==> src/rtl/fifo_frame_ptr_ctrl.sv <==
// Read/write pointer, flag and frame-tracking control for a power-of-two FIFO.
// Define FIFO_ERR_FLAGS_EN to build the sticky overflow/underflow flags.
module fifo_frame_ptr_ctrl #(
    parameter int DEPTH  = 16,
    parameter int ADDR_W = $clog2(DEPTH),
    parameter int N_W    = 4,
    parameter int AF_LVL = DEPTH - 2,
    parameter int AE_LVL = 2
) (
    input  logic              clk,
    input  logic              rst,
    input  logic              push,
    input  logic              pop,
    input  logic [N_W-1:0]    n,
    input  logic              clr_err,
    output logic              wr_en,
    output logic              rd_en,
    output logic [ADDR_W-1:0] wr_addr,
    output logic [ADDR_W-1:0] rd_addr,
    output logic [ADDR_W:0]   level,
    output logic              empty,
    output logic              full,
    output logic              almost_empty,
    output logic              almost_full,
    output logic              ready,
    output logic              overflow,
    output logic              underflow
);

    localparam logic [ADDR_W:0]  PTR_ONE = (ADDR_W+1)'(1);
    localparam logic [ADDR_W:0]  AF_L    = (ADDR_W+1)'(AF_LVL);
    localparam logic [ADDR_W:0]  AE_L    = (ADDR_W+1)'(AE_LVL);
    localparam logic [2*N_W:0]   FC_ONE  = (2*N_W+1)'(1);
    localparam logic [2*N_W-1:0] LEN_ONE = (2*N_W)'(1);

    typedef enum logic [1:0] {IDLE, FILL, RDY, DRAIN} state_t;

    logic [ADDR_W:0]  wr_ptr;
    logic [ADDR_W:0]  rd_ptr;
    state_t           state;
    state_t           state_nx;
    logic [2*N_W:0]   fcnt;
    logic [2*N_W:0]   fcnt_nx;
    logic [2*N_W:0]   fcnt_inc;
    logic [2*N_W:0]   len_ext;
    logic [2*N_W-1:0] frame_len;
    logic [2*N_W-1:0] frame_len_nx;
    logic [2*N_W-1:0] n_sq;

    // The extra pointer MSB distinguishes a full FIFO from an empty one.
    assign empty        = (wr_ptr == rd_ptr);
    assign full         = (wr_ptr[ADDR_W-1:0] == rd_ptr[ADDR_W-1:0]) &&
                          (wr_ptr[ADDR_W] != rd_ptr[ADDR_W]);
    assign level        = wr_ptr - rd_ptr;
    assign almost_full  = (level >= AF_L);
    assign almost_empty = (level <= AE_L);
    assign wr_addr      = wr_ptr[ADDR_W-1:0];
    assign rd_addr      = rd_ptr[ADDR_W-1:0];

    // A pop in the same cycle frees the slot a push into a full FIFO needs.
    assign wr_en = push && (!full || pop);
    assign rd_en = pop && !empty;

    always_ff @(posedge clk) begin
        if (rst) begin
            wr_ptr <= '0;
            rd_ptr <= '0;
        end else begin
            if (wr_en) wr_ptr <= wr_ptr + PTR_ONE;
            if (rd_en) rd_ptr <= rd_ptr + PTR_ONE;
        end
    end

    assign n_sq     = {{N_W{1'b0}}, n} * {{N_W{1'b0}}, n};
    assign fcnt_inc = fcnt + FC_ONE;
    assign len_ext  = {1'b0, frame_len};

    always_comb begin
        state_nx     = state;
        fcnt_nx      = fcnt;
        frame_len_nx = frame_len;
        case (state)
            IDLE: begin
                if (wr_en && (n != '0)) begin
                    frame_len_nx = n_sq;
                    if (n_sq == LEN_ONE) begin
                        state_nx = RDY;
                        fcnt_nx  = '0;
                    end else begin
                        state_nx = FILL;
                        fcnt_nx  = FC_ONE;
                    end
                end
            end
            FILL: begin
                if (wr_en) begin
                    if (fcnt_inc == len_ext) begin
                        state_nx = RDY;
                        fcnt_nx  = '0;
                    end else begin
                        fcnt_nx = fcnt_inc;
                    end
                end
            end
            RDY: begin
                if (rd_en) begin
                    if (frame_len == LEN_ONE) begin
                        state_nx = IDLE;
                        fcnt_nx  = '0;
                    end else begin
                        state_nx = DRAIN;
                        fcnt_nx  = FC_ONE;
                    end
                end
            end
            DRAIN: begin
                if (rd_en) begin
                    if (fcnt_inc == len_ext) begin
                        state_nx = IDLE;
                        fcnt_nx  = '0;
                    end else begin
                        fcnt_nx = fcnt_inc;
                    end
                end
            end
            default: begin
                state_nx = IDLE;
                fcnt_nx  = '0;
            end
        endcase
    end

    always_ff @(posedge clk) begin
        if (rst) begin
            state     <= IDLE;
            fcnt      <= '0;
            frame_len <= '0;
            ready     <= 1'b0;
        end else begin
            state     <= state_nx;
            fcnt      <= fcnt_nx;
            frame_len <= frame_len_nx;
            ready     <= (state_nx == RDY);
        end
    end

`ifdef FIFO_ERR_FLAGS_EN
    // clr_err wins over a set arriving in the same cycle.
    always_ff @(posedge clk) begin
        if (rst || clr_err) begin
            overflow  <= 1'b0;
            underflow <= 1'b0;
        end else begin
            if (push && !wr_en) overflow  <= 1'b1;
            if (pop && !rd_en)  underflow <= 1'b1;
        end
    end
`else
    logic unused_clr_err;
    assign unused_clr_err = clr_err;
    assign overflow       = 1'b0;
    assign underflow      = 1'b0;
`endif

endmodule

==> config.mk <==
export PLATFORM = ihp-sg13g2
export DESIGN_NAME = fifo_frame_ptr_ctrl
export DESIGN_NICKNAME = d
export VERILOG_FILES = /design/src/rtl/fifo_frame_ptr_ctrl.sv
export SDC_FILE = /design/constraint.sdc
export NUM_CORES = 1
export LEC_CHECK = 0
export BUFFER_PORTS_ARGS = -buffer_cell sg13g2_buf_2
export CORE_MARGIN = 25
export CORE_UTILIZATION = 50
export CTS_CLUSTER_SIZE = 8
export DETAILED_ROUTE_END_ITERATION = 8
export PLACE_DENSITY = 0.7
export SYNTH_ARGS = -nofsm -noshare
export SYNTH_HDL_FRONTEND = slang
export SYNTH_SLANG_ARGS = --single-unit
==> constraint.sdc <==
create_clock -name clk -period 1.56 [get_ports clk]
set_input_delay 0.156 -clock clk [delete_from_list [all_inputs] [get_ports clk]]
set_output_delay 0.156 -clock clk [all_outputs]
set_load 0.1 [all_outputs]
==> results.md, run 1 <==
- CP max stage cell: dfrbpq_2
- Register area share after synthesis: 0.387
- Min Tclk post-route: around 1.6 ns
- Grt ovf: 0
- Overall power: around 2400 µW
- Mapped Cells: approximately 260
- Main combinational cell family by area after synthesis: simple AND/OR/NAND/NOR gates
- Crit end category: output pin
- Post-synthesis simple-gate area fraction: 0.315
- HP Class: input port to flip-flop
- WS Path Type: flip-flop to output pin
- Hold EP: frame_len[0]
- Post-route ant nets: 0
- Net count reported at finish: ~360
- Die Wd: ~140 µm
- R2R Path End: fcnt[2]
- Row Count: 22
- Worst R2R Path Depth: 11
- Drt wl/cell: just over 20 µm
- Register bit count reported by yosys: 29
- Top_reg_cell synth: dfrbpq_1
- Tapcell count: 0
- Post-CTS Hold Buffers: 0
- Sink Count: 29
- Synth top cells by count: dfrbpq_1, nand2_1, nor2_1
- Post-synth top area cell: dfrbpq_1
- Worst Path Required: ~1.4 ns
- Origin of the critical flop-to-flop path: rd_ptr[0]
- H-tree levels: 3
- CP startpoint kind: flip-flop
- Final Hold Fails: 0
- Die H: 136 µm
- Fill count: between 300 and 400
- Routed vias/inst: approximately 5.5
- Antenna diodes: 0
- Netlist Area Pre-Place: around 0.0037 mm²
- Global placer's final weighted congestion: between 0.4 and 0.5
- Routed wl Metal3: 3.05 mm
- Finished Cell Area: 0.00469 mm²
- Routed vias: around 2,000
- CTS tree: done
- Root buf cell: buf_4
- DRT Pass-1 Iters: 4
- Clock insertion delay at the later pin of the skew report: about 0.23 ns
- Largest delay share family, worst path: simple AND/OR/NAND/NOR gates
- Total GRT Usage: 0.0562
- Peak supply drop: about 6 mV
- TritonCTS Buffers: 9
- DRC: 0
- Pins over their fanout limit: 0
- Max stage delay on crit path: 0.20 ns
- Post-synthesis mux area share: 0.0203
- Cell Pwr Density: around 520 mW/mm²
- Drt total wl: approximately 7.4 mm
- Setup slack, reg-to-reg: roughly 0.08 ns
- Yosys cell types: 35
- Status: completed
- Worst path buffer plus inverter count: 2
- Routed Metal2 length: 4.18 mm
- Global-route wire length before repair: about 11 mm
- Top-count cell post-synth: dfrbpq_1
- RSZ-0062 raised after global routing: true
- Share of cells above drive strength 1: 0.187
- Initial Util: 0.519
- Compound-gate portion of the synthesized area: 0.114
- DRT iter0 DRCs: approximately 130
- HP Start: n[0]
- Yosys warning count: 1
- Post-synthesis xor/xnor area fraction: 0.107
- I/O pins: 31
- Fmax: approximately 640 MHz
- CP Data Arrival Time: ~1.4 ns
- Crit-path cells: buf_8 -> nand2b_1 -> a21oi_2 -> a21oi_2 -> o21ai_1 -> and2_1 -> xnor2_1 -> nor4_2 -> buf_8
- Final setup vio count: 0
- Hold path cells: 3
- PortBufs: 27
- Syn-to-layout area delta: 27.9%
- Top cell type's share of synthesized area: 0.387
- Final HPWL DP: 5.51 mm
- Metal4 wire len: 125 µm
- Syn Area/Cell: between 10 and 15 µm²
- Clock buffer depth: 2
- Setup TNS: 0 ns
- Final Slew Violations: 0
- Leak Pwr: about 0.17 µW
- Clock transition at path regs: roughly 0.04 ns
- Final WS setup: 0.00676 ns
- Worst-Margin Slew: approximately 0.36 ns
- Core box area: about 0.007 mm²
- Final Skew: roughly 0.0057 ns
- Relative slew slack: 0.856
- Die footprint: about 0.018 mm²
- Critical Path Fanout Max: 4
- Placement Setup Slack: 0.0902 ns
- Ranking of synthesized cells by area: dfrbpq_1, xnor2_1, nand2_1
- Vias in the first global route: 1,971
- DP Area: approximately 0.0043 mm²
- Largest net degree at the start of global routing: 9
- Final Cycle Share: 0.996
- Initial antenna violation count: 0
- Max-cap violations: 0
[worst max-delay path by stage]
stage / start / to / slack (ns) / cells past startpoint
4_1_cts: rd_ptr[0] / almost_empty / -0.02 / 9
2_1_floorplan: rd_ptr[0] / almost_empty / -0.62 / 7
3_3_place_gp: rd_ptr[0] / almost_empty / 0.11 / 9
3_5_place_dp: rd_ptr[0] / almost_empty / 0.09 / 9
6_report: rd_ptr[1] / almost_empty / 0.007 / 9
5_1_grt: wr_ptr[0] / almost_empty / -0.10 / 9
[sequential cells by signal, indices dropped and copies added (netlist names)]
register	flops
state	2
rd_ptr	5
ready	1
fcnt	9
wr_ptr	5
frame_len	7
[logic make-up (layout without fill, tap and decap cells)]
| group | count (synthesis) | count (layout) |
|---|---|---|
| AOI/OAI and AO/OA | 42 | 42 |
| xor gates and xnor gates | 27 | 27 |
| buffers and inverters | 29 | 103 |
| DFF | 29 | 29 |
| muxes | 3 | 3 |
| other | 2 | 31 |
| and+or+nand+nor | 123 | 123 |
[where the power goes]
part	switching, µW	internal, µW	total [µW]
Clock	197	245	442
Combinational	621	284	905
Sequential	23.2	1060	1080
Total	841	1590	2430
[through the flow]
step | cells | hold WS, ns | utilization
4_1_cts | 351 | 0.149 | 0.651
5_1_grt | 358 | 0.141 | 0.664
6_report | 358 | 0.156 | 0.664
3_5_place_dp | 327 | 0.319 | 0.607
2_1_floorplan | 284 | 0.262 | -
3_3_place_gp | 327 | 0.313 | 0.607
[worst min-delay path, delay by kind of cell]
| family | cells | cell delay [ns] |
|---|---|---|
| AOI/OAI and AO/OA | 1 | 0.05 |
| buffers and inverters | 1 | 0.09 |
| and+or+nand+nor | 1 | 0.04 |
[area by class of cell]
| class | count | area (µm²) | area share |
|---|---|---|---|
| clock inverter | 3 | 16.3 | 0.00348 |
| inverter | 11 | 61.7 | 0.0132 |
| multi-input combinational | 195 | 2090 | 0.445 |
| timing repair buffer | 76 | 708 | 0.151 |
| clock buffer | 13 | 160 | 0.0340 |
| sequential | 29 | 1430 | 0.306 |
| tie | 31 | 225 | 0.0480 |
[layout by cell type, fill, tap and decap left out, drive strengths merged]
cell | synthesis | layout
or4 | 1 | 1
and4 | 7 | 7
xnor2 | 16 | 16
or2 | 3 | 3
nand3 | 10 | 10
o21ai | 14 | 14
and3 | 5 | 5
nor4 | 10 | 10
and2 | 4 | 4
nand4 | 4 | 4
tielo | 1 | 2
a21o | 2 | 2
or3 | 2 | 2
xor2 | 11 | 11
inv | 11 | 14
nand2 | 26 | 26
nor2 | 23 | 23
nand2b | 9 | 9
a22oi | 7 | 7
nand3b | 3 | 3
mux2 | 2 | 2
buf | 18 | 89
a221oi | 2 | 2
a21oi | 17 | 17
nor2b | 6 | 6
tiehi | 1 | 29
nor3 | 10 | 10
dfrbpq | 29 | 29
mux4 | 1 | 1
[per-layer routing]
metal / part of all wire / GRT usage / up-vias
Metal2: 0.57 / 0.140 / 874
Metal4: 0.017 / 0 / 0
Metal1: - / - / 1076
Metal5: 0 / 0 / -
Metal3: 0.42 / 0.0903 / 32
[timing repair]
action                                  in CTS  in global routing
cloned                                       0                  0
pin swaps                                    7                 12
endpoints found under the setup margin       4                 15
setup buffers                                8                 10
resized for setup                           13                  6
(Power assumes the default switching activity.)
==> run 2: changes to the inputs <==
BUFFER_PORTS_ARGS = -buffer_cell sg13g2_buf_4   (was -buffer_cell sg13g2_buf_2)
==> run 2 against run 1 <==
Final area is 3.4% higher. Clock power is 3% lower. Die area stayed put. Sequential power hardly changed. Global-route usage is 0.056 points lower. First-iteration DRC count is 17% higher. Cell count is 1.7% higher. Clock skew is 0.0019 ns higher. Critical path depth stayed put. Fmax is 2.7% higher. Flip-flop and latch count stayed put. Critical endpoint unchanged. Largest cell class unchanged. Largest power group unchanged. Highest routed layer unchanged.
==> results.md, run 2 (synthesis gave the netlist of run 1 again) <==
- Peak supply drop: around 4.8 mV
- Drt wl/cell: 20.4 µm
- Biggest regs: fcnt x9, frame_len x7
- TritonCTS Buffers: 9
- Initial Util: 0.519
- CTS tree: done
- Final HPWL DP: 5.77 mm
- Share of cells above drive strength 1: 0.173
- Final Skew: about 0.0076 ns
- Net count reported at finish: 368
- Die footprint: roughly 0.018 mm²
- Die H: 136 µm
- Die Wd: between 100 and 150 µm
- WS Path Type: flip-flop to output pin
- CP Data Arrival Time: between 1 and 1.5 ns
- Min Tclk post-route: between 1.5 and 2 ns
- Largest delay share family, worst path: simple AND/OR/NAND/NOR gates
- Global placer's final weighted congestion: 0.487
- PortBufs: 27
- Max FFs per register: 9
- Tapcell count: 0
- Post-CTS Hold Buffers: 0
- Row Count: 22
- Final Cycle Share: 0.970
- Max stage delay on crit path: roughly 0.19 ns
- Routed vias: 2,000
- Leak Pwr: ~0.16 µW
- Core box area: ~0.0071 mm²
- Clock insertion delay at the later pin of the skew report: roughly 0.21 ns
- Clock buffer depth: 2
- Crit-path cells: buf_8 -> nand2b_1 -> a21oi_2 -> a21oi_2 -> o21ai_1 -> and2_1 -> xnor2_1 -> nor4_2 -> buf_8
- Util after Layout: 0.686
- Global-route wire length before repair: 11.6 mm
- Worst hold margin: roughly 0.15 ns
- Pins over their fanout limit: 0
- Initial antenna violation count: 0
- Routed vias/inst: between 5 and 6
- Cell Pwr Density: a little over 500 mW/mm²
- Sink Count: 29
- Worst path buffer plus inverter count: 2
- Grt Metal2 use: 0.144
- Global route hottest layer: Metal2
- Critical Path Fanout Max: 4
- Hold EP: frame_len[6]
- Max-cap violations: 0
- Final Slew Violations: 0
- Root buf cell: buf_4
- R2R Path End: fcnt[3]
- HP Start: n[3]
- Drt total wl: about 7.4 mm
- H-tree levels: 3
- Post-route ant nets: 0
- Total GRT Usage: 0.0557
- Most frequent cells in the layout: buf_1, buf_4, tiehi, nand2_1
- HP Class: input port to flip-flop
- Setup slack, reg-to-reg: ~0.09 ns
- CP max stage cell: dfrbpq_2
- Commonest non-fill, non-tap cell in the layout: buf_1
- Worst R2R Path Depth: 7
- Final setup vio count: 0
- Hold path cells: 3
- I/O pins: 31
- Status: completed
- DRC: 0
- Crit end category: output pin
- Syn-to-layout area delta: 32.3%
- Origin of the critical flop-to-flop path: fcnt[0]
- Grt ovf: 0
- GR Util Metal4: 0
- Largest net degree at the start of global routing: 9
- CP startpoint kind: flip-flop
- Final Hold Fails: 0
- Worst-Margin Slew: a little over 0.4 ns
- DRT iter0 DRCs: roughly 160
- Vias in the first global route: roughly 2,000
- Relative slew slack: 0.839
- Worst Path Required: roughly 1.4 ns
- RSZ-0062 raised after global routing: true
- Antenna diodes: 0
- GR Metal3 Demand/Resource: 0.0854
- Fmax: ~660 MHz
- Clock transition at path regs: approximately 0.04 ns
- DRT Pass-1 Iters: 4
- Biggest register: fcnt
[run 2: cell count changes in the layout (fill, tap and decap cells not counted)]
cell     previous run  this run
buf_4              12        34
nor2b_2             2         1
nor4_2              3         2
buf_8               5         6
buf_1              43        51
nor4_1              7         8
buf_2              29         4
nor2b_1             4         5
[run 2: worst max path at each step]
stage,from,end,slack (ns),depth (start not counted)
final,rd_ptr[1],almost_empty,0.05,9
after global routing,rd_ptr[1],almost_empty,-0.07,9
after CTS,rd_ptr[1],almost_empty,-0.02,9
after detailed placement,rd_ptr[0],fcnt[3],-0.02,7
after global placement,wr_ptr[3],fcnt[3],0.04,7
after floorplan,rd_ptr[0],almost_empty,-0.62,7
[run 2: timing repair]
item	4_1_cts	5_1_grt
pin swaps	6	10
cloned	0	0
endpoints found under the setup margin	8	12
resized for setup	8	7
setup buffers	12	10
[run 2: report_power, final]
part / total (µW) / internal (µW) / switching (µW)
clock: 429 / 245 / 183
sequential: 1080 / 1060 / 24.1
combinational: 943 / 322 / 620
total: 2450 / 1630 / 828
[run 2: cell type report]
cell class,instances,area [µm²]
fillers,375,2220
multi-input cells,195,2070
clock inverters,3,16.3
inverters,11,61.7
tie cells,31,225
repair buffers,82,882
clock buffers,13,160
flip-flops and latches,29,1430
[run 2: metrics by stage]
step / setup WS (ns) / std cells / area, µm² / total power (µW) / setup TNS, ns
finish: 0.0469 / 364 / 4850 / 2450 / 0
floorplan: -0.624 / 284 / 3920 / 1710 / -1.09
CTS: -0.0168 / 355 / 4740 / 2430 / -0.0168
global placement: 0.0447 / 327 / 4430 / 1920 / 0
detailed placement: -0.0191 / 327 / 4430 / 1930 / -0.0402
global route: -0.0710 / 364 / 4850 / 2550 / -0.200
[run 2: metal layers]
| metal | vias to the layer above | routed length (µm) |
|---|---|---|
| Metal4 | 0 | 131 |
| Metal5 | - | 0 |
| Metal3 | 31 | 3040 |
| Metal2 | 880 | 4260 |
| Metal1 | 1089 | - |
[run 2: worst min-delay path, cell delays in order]
cell,delay [ns]
buf_4,0.07
nand3_1,0.04
a21oi_1,0.05
==> run 3: changes to the inputs <==
==> constraint.sdc (replaced) <==
create_clock -name clk -period 1.56 [get_ports clk]
set_input_delay 0.078 -clock clk [delete_from_list [all_inputs] [get_ports clk]]
set_output_delay 0.078 -clock clk [all_outputs]
set_load 0.1 [all_outputs]
==> run 3 against run 2 <==
Core utilization fell by 1.3 points. Critical path depth unchanged. Clock power is 3% higher. Combinational power shrank 3.3%. Worst hold slack worse by 0.094 ns. Flip-flop and latch count did not move. Power fell by 0.84%. Final area fell by 1.8%. Clock skew decreased by 0.00072 ns. Wire length fell by 2.3%. Register-to-register slack about the same. Highest routed layer unchanged.
==> results.md, run 3 (synthesis gave the netlist of run 1 again) <==
- Relative slew slack: 0.853
- Clock transition at path regs: around 0.04 ns
- Syn-to-layout area delta: 29.8%
- Net count reported at finish: roughly 360
- Origin of the critical flop-to-flop path: fcnt[0]
- Global-route wire length before repair: roughly 12 mm
- Largest net degree at the start of global routing: 9
- RSZ-0062 raised after global routing: true
- HP Class: input port to flip-flop
- Drt total wl: 7.27 mm
- HP Start: n[0]
- Largest delay share family, worst path: simple AND/OR/NAND/NOR gates
- Routed vias/inst: 5.52
- Root buf cell: buf_4
- Setup TNS: 0 ns
- Worst-Margin Slew: around 0.37 ns
- PortBufs: 27
- Vias in the first global route: 1,937
- Total GRT Usage: 0.0564
- Min Tclk post-route: ~1.5 ns
- Routed vias: 1,937
- Hold EP: frame_len[0]
- CP max stage cell: dfrbpq_2
- Initial Util: 0.519
- CP startpoint kind: flip-flop
- Routed wl Metal3: about 3.0 mm
- Post-route ant nets: 0
- Grt ovf: 0
- I/O pins: 31
- Final Hold Fails: 0
- Row Count: 22
- Worst path buffer plus inverter count: 2
- Post-CTS Hold Buffers: 0
- H-tree levels: 3
- Setup slack, reg-to-reg: 0.09 ns
- CTS tree: done
- Max-cap violations: 0
- Crit end category: output pin
- Fill count: 355
- Overall power: 2430 µW
- Share of cells above drive strength 1: 0.179
- Tapcell count: 0
- DRT iter0 DRCs: 124
- CP Data Arrival Time: between 1 and 1.5 ns
- Final Skew: 0.00687 ns
- Clock buffer depth: 2
- Final HPWL DP: 5.46 mm
- Max FFs per register: 9
- Final Cycle Share: 0.965
- Die Wd: 136 µm
- Peak supply drop: 3.12 mV
- Biggest regs: fcnt x9, frame_len x7
- Placement Setup Slack: between 0.02 and 0.025 ns
- WS Path Type: flip-flop to output pin
- Sink Count: 29
- Final Slew Violations: 0
- Routed Metal2 length: 4.09 mm
- Status: completed
- Most frequent cells in the layout: buf_1, buf_4, tiehi, nand2_1
- Final setup vio count: 0
- Pins over their fanout limit: 0
- Worst Path Required: roughly 1.5 ns
- Cell Pwr Density: around 510 mW/mm²
- DRC: 0
- Hold path cells: 3
- Leak Pwr: about 0.17 µW
- Final WS setup: 0.0545 ns
- Metal4 wire len: 132 µm
- Util after Layout: 0.674
- Commonest non-fill, non-tap cell in the layout: buf_1
- Drt wl/cell: 20.7 µm
- Core box area: 0.00707 mm²
- Global placer's final weighted congestion: 0.487
- Max stage delay on crit path: 0.19 ns
- R2R Path End: fcnt[6]
- Biggest register: fcnt
- TritonCTS Buffers: 9
- Antenna diodes: 0
- Fmax: around 660 MHz
- Die H: between 100 and 150 µm
- Initial antenna violation count: 0
- Die footprint: ~0.018 mm²
- Critical Path Fanout Max: 3
- Crit-path cells: buf_8 -> nor2b_2 -> a21oi_2 -> a21oi_2 -> o21ai_1 -> and2_1 -> xnor2_1 -> nor4_2 -> buf_8
- Worst R2R Path Depth: 10
- Clock insertion delay at the later pin of the skew report: around 0.23 ns
- DRT Pass-1 Iters: 4
-- run 3: through the flow --
stage	instances	hold slack [ns]	instance area, µm²
final	351	0.0531	4760
after global routing	351	0.0294	4760
after CTS	338	0.0455	4590
after detailed placement	322	0.291	4390
after global placement	322	0.290	4390
after floorplan	284	0.184	3920
-- run 3: layout make-up --
| class | count | area, µm² | share of cell area |
|---|---|---|---|
| clock buffer | 13 | 160 | 0.0335 |
| clock inverter | 3 | 16.3 | 0.00343 |
| inverter | 11 | 61.7 | 0.0130 |
| multi-input combinational | 195 | 2080 | 0.438 |
| sequential | 29 | 1430 | 0.301 |
| tie | 31 | 225 | 0.0473 |
| timing repair buffer | 69 | 782 | 0.164 |
-- run 3: what timing repair did --
item | 4_1_cts | 5_1_grt
setup endpoints to repair | 2 | 16
setup buffers | 0 | 13
pin swaps | 0 | 12
gates resized for setup | 3 | 12
-- run 3: worst max path at each step --
stage              start            to  slack (ns)  cells past startpoint
6_report       rd_ptr[0]  almost_empty        0.05                      9
5_1_grt        rd_ptr[0]  almost_empty       -0.06                      9
4_1_cts        wr_ptr[1]  almost_empty       0.001                      9
3_5_place_dp   rd_ptr[3]       fcnt[2]        0.02                      7
3_3_place_gp   rd_ptr[3]       fcnt[2]        0.08                      7
2_1_floorplan  rd_ptr[0]  almost_empty       -0.55                      7
-- run 3: tightest hold or removal path, stage by stage --
cell     delay (ns)
buf_4          0.08
nand2_1        0.04
a21oi_1        0.05
-- run 3: power breakdown --
| group | switching, µW | internal, µW |
|---|---|---|
| Sequential | 22.9 | 1060 |
| Combinational | 609 | 303 |
| Clock | 195 | 245 |
-- run 3: routing by layer --
layer	track usage	share of wire	vias up
Metal5	0	0	-
Metal4	0	0.018	0
Metal3	0.0864	0.42	31
Metal2	0.146	0.56	850
Metal1	-	-	1056
